[config.mk]
export PLATFORM = ihp-sg13g2
export DESIGN_NAME = pkt_drop_buffer
export DESIGN_NICKNAME = d
export VERILOG_FILES = /design/src/rtl/pkt_drop_buffer_pkg.sv /design/src/rtl/pkt_drop_buffer_fifo.sv /design/src/rtl/pkt_drop_buffer.sv
export SDC_FILE = /design/constraint.sdc
export NUM_CORES = 1
export LEC_CHECK = 0
export ABC_CLOCK_PERIOD_IN_PS = 3600
export BUFFER_PORTS_ARGS = -buffer_cell sg13g2_buf_2
export CAP_MARGIN = 20
export CORE_MARGIN = 17
export CORE_UTILIZATION = 60
export CTS_CLUSTER_DIAMETER = 80
export DETAILED_ROUTE_END_ITERATION = 10
export GPL_TIMING_DRIVEN = 0
export PLACE_DENSITY = 0.9
export SYNTH_ARGS = -nofsm -noshare
export SYNTH_HDL_FRONTEND = slang
export SYNTH_SLANG_ARGS = --single-unit
[constraint.sdc]
create_clock -name clk -period 3.6 [get_ports clk]
set_input_delay 0.72 -clock clk [delete_from_list [all_inputs] [get_ports clk]]
set_output_delay 0.72 -clock clk [all_outputs]
set_load 0.005 [all_outputs]
[src/rtl/pkt_drop_buffer_pkg.sv]
// Shared constants and helpers for the SpiNNaker packet drop buffer.
// Packet layout, reg bank indices and saturating counter update.
package pkt_drop_buffer_pkg;

    localparam int PKT_BITS      = 72;
    localparam int PARITY_IDX    = 0;
    localparam int HDR_LSB       = 0;
    localparam int KEY_LSB       = 8;
    localparam int PAYLOAD_LSB   = 40;
    localparam int BUF_LOG_DEF   = 3;
    localparam int WAIT_BITS_DEF = 16;
    localparam int CNT_BITS      = 32;

    typedef enum logic [1:0] {
        REG_DROP_WAIT = 2'd0,
        REG_CNT_SENT  = 2'd1,
        REG_CNT_DROP  = 2'd2,
        REG_CNT_PERR  = 2'd3
    } reg_idx_e;

    // Clear beats increment; increment saturates at all-ones.
    function automatic logic [CNT_BITS-1:0] cnt_upd(
        input logic [CNT_BITS-1:0] q,
        input logic                inc,
        input logic                clr
    );
        logic [CNT_BITS-1:0] r;
        r = q;
        if (clr) begin
            r = '0;
        end else if (inc && (q != '1)) begin
            r = q + CNT_BITS'(1);
        end
        return r;
    endfunction

endpackage

[src/rtl/pkt_drop_buffer_fifo.sv]
// Synchronous FIFO holding packets behind the output register.
// Pointers wrap modulo the depth; a separate count tracks occupancy.
module pkt_fifo
    import pkt_drop_buffer_pkg::*;
#(
    parameter int WIDTH = PKT_BITS,
    parameter int LOG   = BUF_LOG_DEF
) (
    input  logic             clk,
    input  logic             reset,
    input  logic             wr_en_i,
    input  logic [WIDTH-1:0] wr_data_i,
    input  logic             rd_en_i,
    output logic [WIDTH-1:0] head_o,
    output logic             full_o,
    output logic             empty_o,
    output logic [LOG:0]     count_o
);

    localparam int DEPTH = 2 ** LOG;

    logic [WIDTH-1:0] mem_q [DEPTH];
    logic [LOG-1:0]   wr_ptr_q;
    logic [LOG-1:0]   rd_ptr_q;
    logic [LOG:0]     count_q;
    logic [LOG:0]     count_d;

    always_comb begin
        count_d = count_q;
        unique case ({wr_en_i, rd_en_i})
            2'b10:   count_d = count_q + (LOG+1)'(1);
            2'b01:   count_d = count_q - (LOG+1)'(1);
            default: count_d = count_q;
        endcase
    end

    always_ff @(posedge clk or posedge reset) begin
        if (reset) begin
            wr_ptr_q <= '0;
            rd_ptr_q <= '0;
            count_q  <= '0;
        end else begin
            if (wr_en_i) begin
                wr_ptr_q <= wr_ptr_q + LOG'(1);
            end
            if (rd_en_i) begin
                rd_ptr_q <= rd_ptr_q + LOG'(1);
            end
            count_q <= count_d;
        end
    end

    always_ff @(posedge clk) begin
        if (wr_en_i) begin
            mem_q[wr_ptr_q] <= wr_data_i;
        end
    end

    assign head_o  = mem_q[rd_ptr_q];
    assign empty_o = (count_q == '0);
    assign full_o  = (count_q == (LOG+1)'(DEPTH));
    assign count_o = count_q;

endmodule

[src/rtl/pkt_drop_buffer.sv]
// Output buffer ahead of the HSSL mux: parity filter, FIFO, output
// register, stall-timeout head drop and saturating statistics counters.
module pkt_drop_buffer
    import pkt_drop_buffer_pkg::*;
#(
    parameter int PACKET_BITS = PKT_BITS,
    parameter int BUF_LOG     = BUF_LOG_DEF,
    parameter int WAIT_BITS   = WAIT_BITS_DEF
) (
    input  logic                   clk,
    input  logic                   reset,
    input  logic [WAIT_BITS-1:0]   drop_wait_in,
    input  logic                   cnt_clr_in,
    input  logic [PACKET_BITS-1:0] pkt_data_in,
    input  logic                   pkt_vld_in,
    output logic                   pkt_rdy_out,
    output logic [PACKET_BITS-1:0] pkt_data_out,
    output logic                   pkt_vld_out,
    input  logic                   pkt_rdy_in,
    output logic [CNT_BITS-1:0]    cnt_sent_out,
    output logic [CNT_BITS-1:0]    cnt_drop_out,
    output logic [CNT_BITS-1:0]    cnt_perr_out
);

    localparam logic [BUF_LOG:0] DEPTH = (BUF_LOG+1)'(2 ** BUF_LOG);

    logic                   rdy_q,  rdy_d;
    logic                   vld_q,  vld_d;
    logic [PACKET_BITS-1:0] data_q, data_d;
    logic                   load;
    logic [WAIT_BITS-1:0]   stall_q, stall_d;
    logic [CNT_BITS-1:0]    sent_q, sent_d;
    logic [CNT_BITS-1:0]    drop_q, drop_d;
    logic [CNT_BITS-1:0]    perr_q, perr_d;

    logic                   good;
    logic                   accept;
    logic                   xfer;
    logic                   stalled;
    logic                   drop;
    logic                   out_free;
    logic                   bypass;
    logic [WAIT_BITS:0]     stall_p1;

    logic                   fifo_wr;
    logic                   fifo_rd;
    logic [PACKET_BITS-1:0] fifo_head;
    logic                   fifo_full;
    logic                   fifo_empty;
    logic [BUF_LOG:0]       fifo_cnt;
    logic [BUF_LOG:0]       fifo_cnt_d;

    pkt_fifo #(
        .WIDTH (PACKET_BITS),
        .LOG   (BUF_LOG)
    ) u_fifo (
        .clk       (clk),
        .reset     (reset),
        .wr_en_i   (fifo_wr),
        .wr_data_i (pkt_data_in),
        .rd_en_i   (fifo_rd),
        .head_o    (fifo_head),
        .full_o    (fifo_full),
        .empty_o   (fifo_empty),
        .count_o   (fifo_cnt)
    );

    always_comb begin
        good     = ^pkt_data_in;
        accept   = pkt_vld_in && rdy_q;
        xfer     = vld_q && pkt_rdy_in;
        stalled  = vld_q && !pkt_rdy_in;
        stall_p1 = {1'b0, stall_q} + (WAIT_BITS+1)'(1);
        drop     = stalled && (drop_wait_in != '0)
                   && (stall_p1 >= {1'b0, drop_wait_in});
        out_free = !vld_q || xfer || drop;
        // The FIFO head always has priority over a bypassing input.
        fifo_rd  = out_free && !fifo_empty;
        bypass   = accept && good && out_free && fifo_empty;
        fifo_wr  = accept && good && !bypass && !fifo_full;
    end

    always_comb begin
        vld_d  = vld_q;
        data_d = data_q;
        load   = 1'b0;
        if (fifo_rd) begin
            vld_d  = 1'b1;
            data_d = fifo_head;
            load   = 1'b1;
        end else if (bypass) begin
            vld_d  = 1'b1;
            data_d = pkt_data_in;
            load   = 1'b1;
        end else if (out_free) begin
            vld_d  = 1'b0;
        end
    end

    always_comb begin
        stall_d = stall_q;
        if (!vld_q || xfer || drop) begin
            stall_d = '0;
        end else if (stall_q != '1) begin
            stall_d = stall_q + WAIT_BITS'(1);
        end
    end

    always_comb begin
        fifo_cnt_d = fifo_cnt
                     + (BUF_LOG+1)'(fifo_wr)
                     - (BUF_LOG+1)'(fifo_rd);
        rdy_d      = (fifo_cnt_d != DEPTH);
    end

    always_comb begin
        sent_d = cnt_upd(sent_q, xfer, cnt_clr_in);
        drop_d = cnt_upd(drop_q, drop, cnt_clr_in);
        perr_d = cnt_upd(perr_q, accept && !good, cnt_clr_in);
    end

    always_ff @(posedge clk or posedge reset) begin
        if (reset) begin
            rdy_q   <= 1'b0;
            vld_q   <= 1'b0;
            stall_q <= '0;
            sent_q  <= '0;
            drop_q  <= '0;
            perr_q  <= '0;
        end else begin
            rdy_q   <= rdy_d;
            vld_q   <= vld_d;
            stall_q <= stall_d;
            sent_q  <= sent_d;
            drop_q  <= drop_d;
            perr_q  <= perr_d;
        end
    end

    always_ff @(posedge clk) begin
        if (load) begin
            data_q <= data_d;
        end
    end

    assign pkt_rdy_out  = rdy_q;
    assign pkt_vld_out  = vld_q;
    assign pkt_data_out = data_q;
    assign cnt_sent_out = sent_q;
    assign cnt_drop_out = drop_q;
    assign cnt_perr_out = perr_q;

endmodule
==> qor.yml, run 1 <==
outcome: "finished, violations left"
violations: "max-fanout violations, negative setup slack"
die_area_um2: 139500
worstPathCellList: "buf_2 > buf_1 > xnor2_1 > xnor2_1 > xnor2_1 > xnor2_1 > xnor2_1 > xnor2_1 > xnor2_1 > buf_4 > buf_4 > nor3_2 > buf_2 > and2_2 > buf_8 > nand4_1 > buf_8 > buf_16 > buf_2 > mux2_1"
route.metal4.wl_um: 21780
syn_area_per_cell_um2: 23.54
period_minus_slack_ns: 3.759
p_per_area_nw_per_um2: 456.8
ios: 263
start_util: 0.6064
switching_share: 0.2636
worst_pin_slew_ns: 0.5604
synth-seq-cells: 772
wl_um: 182600
synth.largest_area_cell: "dfrbpq_1"
r2r_start: "stall_q[1]"
cp_slowest_cell: "xnor2_1"
leakage_nw: 2650
clkSlewWorstSetupHoldPaths_ns: 0.03
ys_types: 40
cts.sinks: 772
r2r_end: "u_fifo.mem_q[6][31]"
synthTopCellsByArea: "dfrbpq_1 55%, mux2_1 15%, mux4_1 7.9%, xnor2_1 2.8%, a21oi_1 2.3%"
cts_made_buffers: 116
ir_worst_vdd_v: 0.01209
overflow: 0
cts_root_buffer: "buf_16"
synthTopCellsByCount: "772 x dfrbpq_1, 584 x mux2_1, 185 x nand2_1, 172 x a21oi_1, 156 x buf_1"
wl_metal2_um: 87900
max_cap_viol_count: 0
synth_top_area_share: 0.5470
setup_viol: 296
fin_util: 0.7406
drcViolationCount: 0
vias: 29290
cp.arrival_ns: 3.96
drtPass1Iterations: 5
combPwrFrac: 0.321
num_rows: 89
hold_ws_ns: 0.2791
path_buf_inv: 9
hold_class: "reg -> reg"
ant_nets: 0
grt_pass1_wl_um: 240500
cts_max_level: 4
p_sw_w: 0.01017
final_nets: 4253
seqPwrFrac: 0.468
hold_violations: 0
wl_metal3_um: 72340
min-delay-start: "pkt_data_out[12]"
layout-drive-gt1-share: 0.1401
die_h_um: 373.5
cp_top_family: "XOR/XNOR gates"
rrSetupSlack_ns: 0.55
num-fill-cells: 3975
areaGrowthSynthToFinish_pct: 22.13
antenna_found_initial: 1
crit_top_cell: "xnor2_1"
fin_skew_ns: 0.08448
die_w_um: 373.5
endpoint_kind: "register"
netlist_area_um2: 69140
setup.worst_path.class: "in -> reg"
finalMaxSlewViolations: 0
fmax_ghz: 0.2660
synthCells: 2937
holdBufCountCts: 0
drv_fanout: 1
worst_slack_ns: -0.1590
yosysMostFrequentCell: "dfrbpq_1"
initialDrtViolationCount: 2948
grt_pass1_vias: 28050
ys_warn_count: 1
port_buffers: 186
synth-main-ff-cell: "dfrbpq_1"
min_to: "pkt_data_out[12]"
required_ns: 3.80
internal_power_w: 0.02840
routed.top_layer: "Metal5"
crit_path_start_kind: "input port"
maxSlewHeadroom: 0.7765
yosysSeqAreaShare: 0.5470
wl_per_cell_um: 43.72
taps: 0
cts_tree: "built"
min_path_cells: 2
cp_max_fo: 8
grtUsageTotal: 0.1530
insertion_delay_ns: 0.41
reg2reg_depth: 21
fin_crit_sh: 1.044
slowest_delay_ns: 0.29
clkPwrFrac: 0.211
globalplace.congestion: 0.4897
dp_hpwl_um: 112900
clockBufferDepth: 3
grt_max_degree: 17
core-area_um2: 114000
viasPerCell: 7.011
[layer usage]
metal / vias to the layer above / GRT usage
Metal1: 12870 / -
Metal2: 14300 / 0.3764
Metal3: 2074 / 0.2240
Metal4: 43 / 0.02843
Metal5: - / 0.0005638
[area by class of cell]
| class | instances | area [µm²] | area share |
|---|---|---|---|
| inverter | 57 | 310.3 | 0.003674 |
| buffer | 319 | 4436 | 0.05254 |
| multi-input combinational | 1788 | 26570 | 0.3147 |
| timing repair buffer | 458 | 4574 | 0.05417 |
| antenna | 1 | 5.443 | 0.00006446 |
| clock buffer | 133 | 6011 | 0.07119 |
| sequential | 772 | 37820 | 0.4479 |
| clock inverter | 1 | 5.443 | 0.00006446 |
| tie | 648 | 4703 | 0.05570 |
[layout by cell type (no fill, tap or decap), drive strengths merged]
cell type	n
a21o	6
a21oi	173
a221oi	11
a22oi	8
and2	12
and3	16
and4	20
antennanp	1
buf	910
dfrbpq	772
inv	58
mux2	584
mux4	144
nand2	191
nand2b	82
nand3	39
nand3b	5
nand4	23
nor2	134
nor2b	14
nor3	37
nor4	14
o21ai	87
or2	8
or3	4
or4	3
tiehi	648
xnor2	131
xor2	42
[worst max-delay path by stage]
stage | startpoint | to | slack, ns | cells past startpoint
floorplan | reset | cnt_drop_out[0] | 0.55 | 1
global placement | reset | u_fifo.rd_ptr_q[1] | -0.30 | 2
detailed placement | pkt_data_in[56] | u_fifo.mem_q[4][5] | -1.10 | 21
CTS | pkt_data_in[56] | pkt_data_out[25] | 0.008 | 20
global route | pkt_data_in[42] | pkt_data_out[31] | -0.20 | 20
finish | pkt_data_in[42] | u_fifo.mem_q[6][31] | -0.16 | 20
[power groups by stage]
| stage | sequential [W] | clock, W | combinational (W) |
|---|---|---|---|
| after floorplan | 0.0173 | 0 | 0.00809 |
| after global placement | 0.0176 | 0 | 0.0101 |
| after detailed placement | 0.0178 | 0 | 0.0109 |
| after CTS | 0.0178 | 0.00797 | 0.0112 |
| after global routing | 0.0182 | 0.00837 | 0.0129 |
| final | 0.0181 | 0.00814 | 0.0124 |
[kinds of logic (layout without fill, tap and decap cells)]
group / Yosys count / count (layout) / share of synthesized area
AOI/OAI and AO/OA: 285 / 285 / 0.03886
xor gates and xnor gates: 173 / 173 / 0.03632
buffers and inverters: 376 / 968 / 0.06865
DFF: 772 / 772 / 0.5470
muxes: 728 / 728 / 0.2326
other: 1 / 649 / 0.0001050
and+or+nand+nor: 602 / 602 / 0.07642
[registers in the layout, summed over array words and instances (netlist names)]
signal	flops
u_fifo.count_o	4
u_fifo.rd_ptr_q	3
pkt_rdy_out	1
u_fifo.mem_q	576
u_fifo.wr_ptr_q	3
cnt_drop_out	32
stall_q	16
pkt_data_out	72
cnt_perr_out	32
cnt_sent_out	32
pkt_vld_out	1
[worst register-to-register path, stage by stage, from the launching register on]
cell,delay [ns]
dfrbpq_1,0.18
buf_8,0.07
buf_1,0.15
and4_1,0.22
buf_8,0.10
and4_1,0.16
buf_2,0.09
and4_1,0.16
buf_1,0.10
a21o_1,0.15
a21oi_2,0.08
and3_1,0.10
a221oi_1,0.19
buf_4,0.16
nand2_2,0.07
and2_2,0.11
buf_8,0.08
nand4_1,0.10
buf_8,0.13
buf_16,0.08
buf_2,0.19
mux2_1,0.23
[per-stage QoR]
step           TNS, ns  total power (W)  cells  setup slack (ns)  area, µm²
4_1_cts              0          0.03698   4170          0.007631      83760
5_1_grt         -11.65          0.03945   4177           -0.1994      84440
3_5_place_dp   -528.39          0.02863   4032            -1.103      77420
6_report        -14.27          0.03857   4177           -0.1590      84440
2_1_floorplan        0          0.02540   3584            0.5499      73830
3_3_place_gp    -31.23          0.02774   3770           -0.2955      75520
[timing repair]
action | in CTS | in global routing
setup endpoints to repair | 622 | 549
gates resized for setup | 93 | 81
setup buffers | 4 | 6
pin swaps | 12 | 10
Note: power is estimated with default switching activity, not from simulation.
==> run 2, diff against run 1 <==
--- a/config.mk
+++ b/config.mk
@@ -6,13 +6,13 @@
 export NUM_CORES = 1
 export LEC_CHECK = 0
-export ABC_CLOCK_PERIOD_IN_PS = 3600
+export ABC_CLOCK_PERIOD_IN_PS = 3400
 export BUFFER_PORTS_ARGS = -buffer_cell sg13g2_buf_2
 export CAP_MARGIN = 20
 export CORE_MARGIN = 17
-export CORE_UTILIZATION = 60
+export CORE_UTILIZATION = 54
 export CTS_CLUSTER_DIAMETER = 80
 export DETAILED_ROUTE_END_ITERATION = 10
 export GPL_TIMING_DRIVEN = 0
-export PLACE_DENSITY = 0.9
+export PLACE_DENSITY = 0.86
 export SYNTH_ARGS = -nofsm -noshare
 export SYNTH_HDL_FRONTEND = slang
==> constraint.sdc (replaced) <==
create_clock -name clk -period 3.4 [get_ports clk]
set_input_delay 0.17 -clock clk [delete_from_list [all_inputs] [get_ports clk]]
set_output_delay 0.17 -clock clk [all_outputs]
set_load 0.005 [all_outputs]
==> run 2 against run 1 <==
  * Via count fell by 9.5%
  * Sequential share of layout area barely moved
  * Flip-flop and latch count unchanged
  * Wire length decreased by 17%
  * Register-to-register slack worse by 0.31 ns
  * Critical path depth up 2
  * Power is 1.3% higher
  * Largest power group unchanged
  * The run ends with max-fanout violations unresolved
  * Worst setup slack better by 0.24 ns
  * Clock skew down 0.061 ns
  * Cell area about the same
  * Clock power rose by 3.7%
==> qor.yml, run 2 (synthesis results as in run 1) <==
outcome: "finished, violations left"  # unchanged
die_w_um: 391.8  # was 373.5 µm
insertion_delay_ns: 0.37  # was 0.41 ns
cp_top_family: "buffers and inverters"  # was XOR/XNOR gates
endpoint_kind: "register"  # unchanged
power_w: 0.03907  # was 0.03857 W
rsz0062_at_grt: "no"
final_cells: 4220  # was 4177
initialDrtViolationCount: 1794  # was 2948
crit_path_start_kind: "input port"  # unchanged
grt_pass1_vias: 27260  # was 28050
wl_per_cell_um: 35.95  # was 43.72 µm
areaGrowthSynthToFinish_pct: 22.15  # was 22.13%
port_buffers: 186  # unchanged
layout_commonest_cell: "dfrbpq_1"  # unchanged
clkSlewWorstSetupHoldPaths_ns: 0.03  # about the same
die_h_um: 391.8  # was 373.5 µm
cts_made_buffers: 116  # unchanged
cp_slowest_cell: "dlygate4sd3_1"  # was xnor2_1
max_flop_register: "u_fifo.mem_q"  # unchanged
route.metal4.wl_um: 8578  # was 21780 µm
finalMaxSlewViolations: 0  # unchanged
p_per_area_nw_per_um2: 462.6  # was 456.8 nW/µm²
cts.sinks: 772  # unchanged
hold_violations: 0  # unchanged
leakage_nw: 3382  # was 2650 nW
drcViolationCount: 0  # unchanged
fin_skew_ns: 0.02353  # was 0.08448 ns
globalplace.congestion: 0.4861  # was 0.4897
cp.arrival_ns: 3.56  # was 3.96 ns
maxSlewHeadroom: 0.7776  # was 0.7765
period_minus_slack_ns: 3.318
layout_common_cells: "772 x dfrbpq_1, 648 x tiehi, 584 x mux2_1"  # unchanged
ant_nets: 0  # unchanged
layout-drive-gt1-share: 0.1348  # was 0.1401
num_rows: 94  # was 89
setup_tns_ns: 0  # was -14.27 ns
vias: 26500  # was 29290
slowest_delay_ns: 0.35  # was 0.29 ns
diodes: 0  # was 1
ios: 263  # unchanged
path_buf_inv: 11  # was 9
hold_ws_ns: 0.07379  # was 0.2791 ns
grt_pass1_wl_um: 221300  # was 240500 µm
core-area_um2: 126900  # was 114000 µm²
antenna_found_initial: 2  # was 1
required_ns: 3.64  # was 3.80 ns
viasPerCell: 6.280  # was 7.011
worst_pin_slew_ns: 0.5576  # was 0.5604 ns
overflow: 0  # unchanged
drv_fanout: 1  # unchanged
clockBufferDepth: 3  # unchanged
largest_reg_flops: 576  # unchanged
wl_metal2_um: 77020  # was 87900 µm
wl_um: 151700  # was 182600 µm
start_util: 0.5449  # was 0.6064
violations: "max-fanout violations"  # was max-fanout violations, negative setup slack
die_area_um2: 153500  # was 139500 µm²
worstPathCellList: "dlygate4sd3_1 > buf_2 > buf_2 > xnor2_1 > xnor2_1 > xnor2_1 > xnor2_1 > xnor2_1 > xnor2_1 > xnor2_1 > buf_4 > buf_2 > nor3_1 > buf_2 > and2_2 > buf_8 > nand4_1 > buf_8 > buf_4 > buf_16 > buf_1 > mux2_1"  # was buf_2 > buf_1 > xnor2_1 > xnor2_1 > xnor2_1 > xnor2_1 > xnor2_1 > xnor2_1 > xnor2_1 > buf_4 > buf_4 > nor3_2 > buf_2 > and2_2 > buf_8 > nand4_1 > buf_8 > buf_16 > buf_2 > mux2_1
crit_top_cell: "xnor2_1"  # unchanged
fin_crit_sh: 0.9760
cts_max_level: 4  # unchanged
setup_viol: 0  # was 296
cts_root_buffer: "buf_16"  # unchanged
ir_worst_vdd_v: 0.008980  # was 0.01209 V
setup.worst_path.class: "in -> reg"  # unchanged
final_nets: 4296  # was 4253
wl_metal3_um: 65570  # was 72340 µm
hold_class: "in -> reg"  # was reg -> reg
drtPass1Iterations: 5  # unchanged
grt_max_degree: 17  # unchanged
dp_hpwl_um: 113000  # was 112900 µm
taps: 0  # unchanged
cp_max_fo: 8  # unchanged
cts_tree: "built"  # unchanged
dp_cells: 4033  # was 4032
grtUsageTotal: 0.1256  # was 0.1530
fmax_ghz: 0.3013
max_cap_viol_count: 0  # unchanged
## run 2: power by group
part / total, W / switching (W) / internal, W
registers: 0.0188 / 0.00133 / 0.0175
logic: 0.0118 / 0.00519 / 0.00664
clock network: 0.00844 / 0.00281 / 0.00563
total: 0.0391 / 0.00932 / 0.0297
## run 2: final cells by class
| class | instances | area (µm²) |
|---|---|---|
| sequential | 772 | 37820 |
| fill | 5310 | 42440 |
| clock inverter | 2 | 12.70 |
| timing repair buffer | 501 | 4614 |
| multi-input combinational | 1788 | 26560 |
| inverter | 57 | 310.3 |
| clock buffer | 133 | 5989 |
| tie | 648 | 4703 |
| buffer | 319 | 4436 |
## run 2: worst paths after layout
path	start	to	slack, ns	cells after the start
setup / recovery	pkt_data_in[16]	u_fifo.mem_q[5][49]	0.08	22
min in group asynchronous	reset	cnt_perr_out[9]	0.28	3
hold reg to reg	pkt_data_out[3]	pkt_data_out[3]	0.28	2
hold / removal	pkt_data_in[5]	pkt_data_out[5]	0.07	3
max in group asynchronous	reset	stall_q[3]	2.24	6
setup reg to reg	stall_q[1]	u_fifo.mem_q[5][49]	0.24	22
## run 2: repair_timing
item | CTS | global route
resized for setup | 32 | 41
pin swaps | 1 | 5
setup buffers | 0 | 0
hold buffers | 45 | 7
setup endpoints to repair | 426 | 421
endpoints found under the hold margin | 66 | 9
## run 2: metal layers
| layer | track usage | up-vias | part of all wire |
|---|---|---|---|
| Metal5 | 0.0009066 | - | 0.0034 |
| Metal4 | 0.01133 | 38 | 0.057 |
| Metal3 | 0.1968 | 969 | 0.43 |
| Metal2 | 0.3046 | 12520 | 0.51 |
| Metal1 | - | 12980 | - |
## run 2: worst reg2reg max path, stage by stage (launching register included)
cell and delay [ns]:
dfrbpq_1 0.18, buf_8 0.07, buf_1 0.15, and4_1 0.21, buf_8 0.10, and4_1 0.16
buf_2 0.10, and4_1 0.15, buf_1 0.09, a21o_1 0.14, a21oi_2 0.09, and3_1 0.10
a221oi_1 0.15, buf_4 0.14, nand2_2 0.06, and2_2 0.10, buf_8 0.08, nand4_1 0.07
buf_8 0.10, buf_4 0.22, buf_16 0.13, buf_1 0.24, mux2_1 0.23
## run 2: per-stage QoR
| stage | area [µm²] | utilization | setup slack, ns |
|---|---|---|---|
| 4_1_cts | 84240 | 0.6639 | 0.001079 |
| 3_5_place_dp | 77430 | 0.6102 | -0.7805 |
| 2_1_floorplan | 73830 | - | 0.8999 |
| 3_3_place_gp | 75520 | 0.5952 | 0.03701 |
| 6_report | 84450 | 0.6655 | 0.08152 |
| 5_1_grt | 84450 | 0.6655 | 0.01084 |
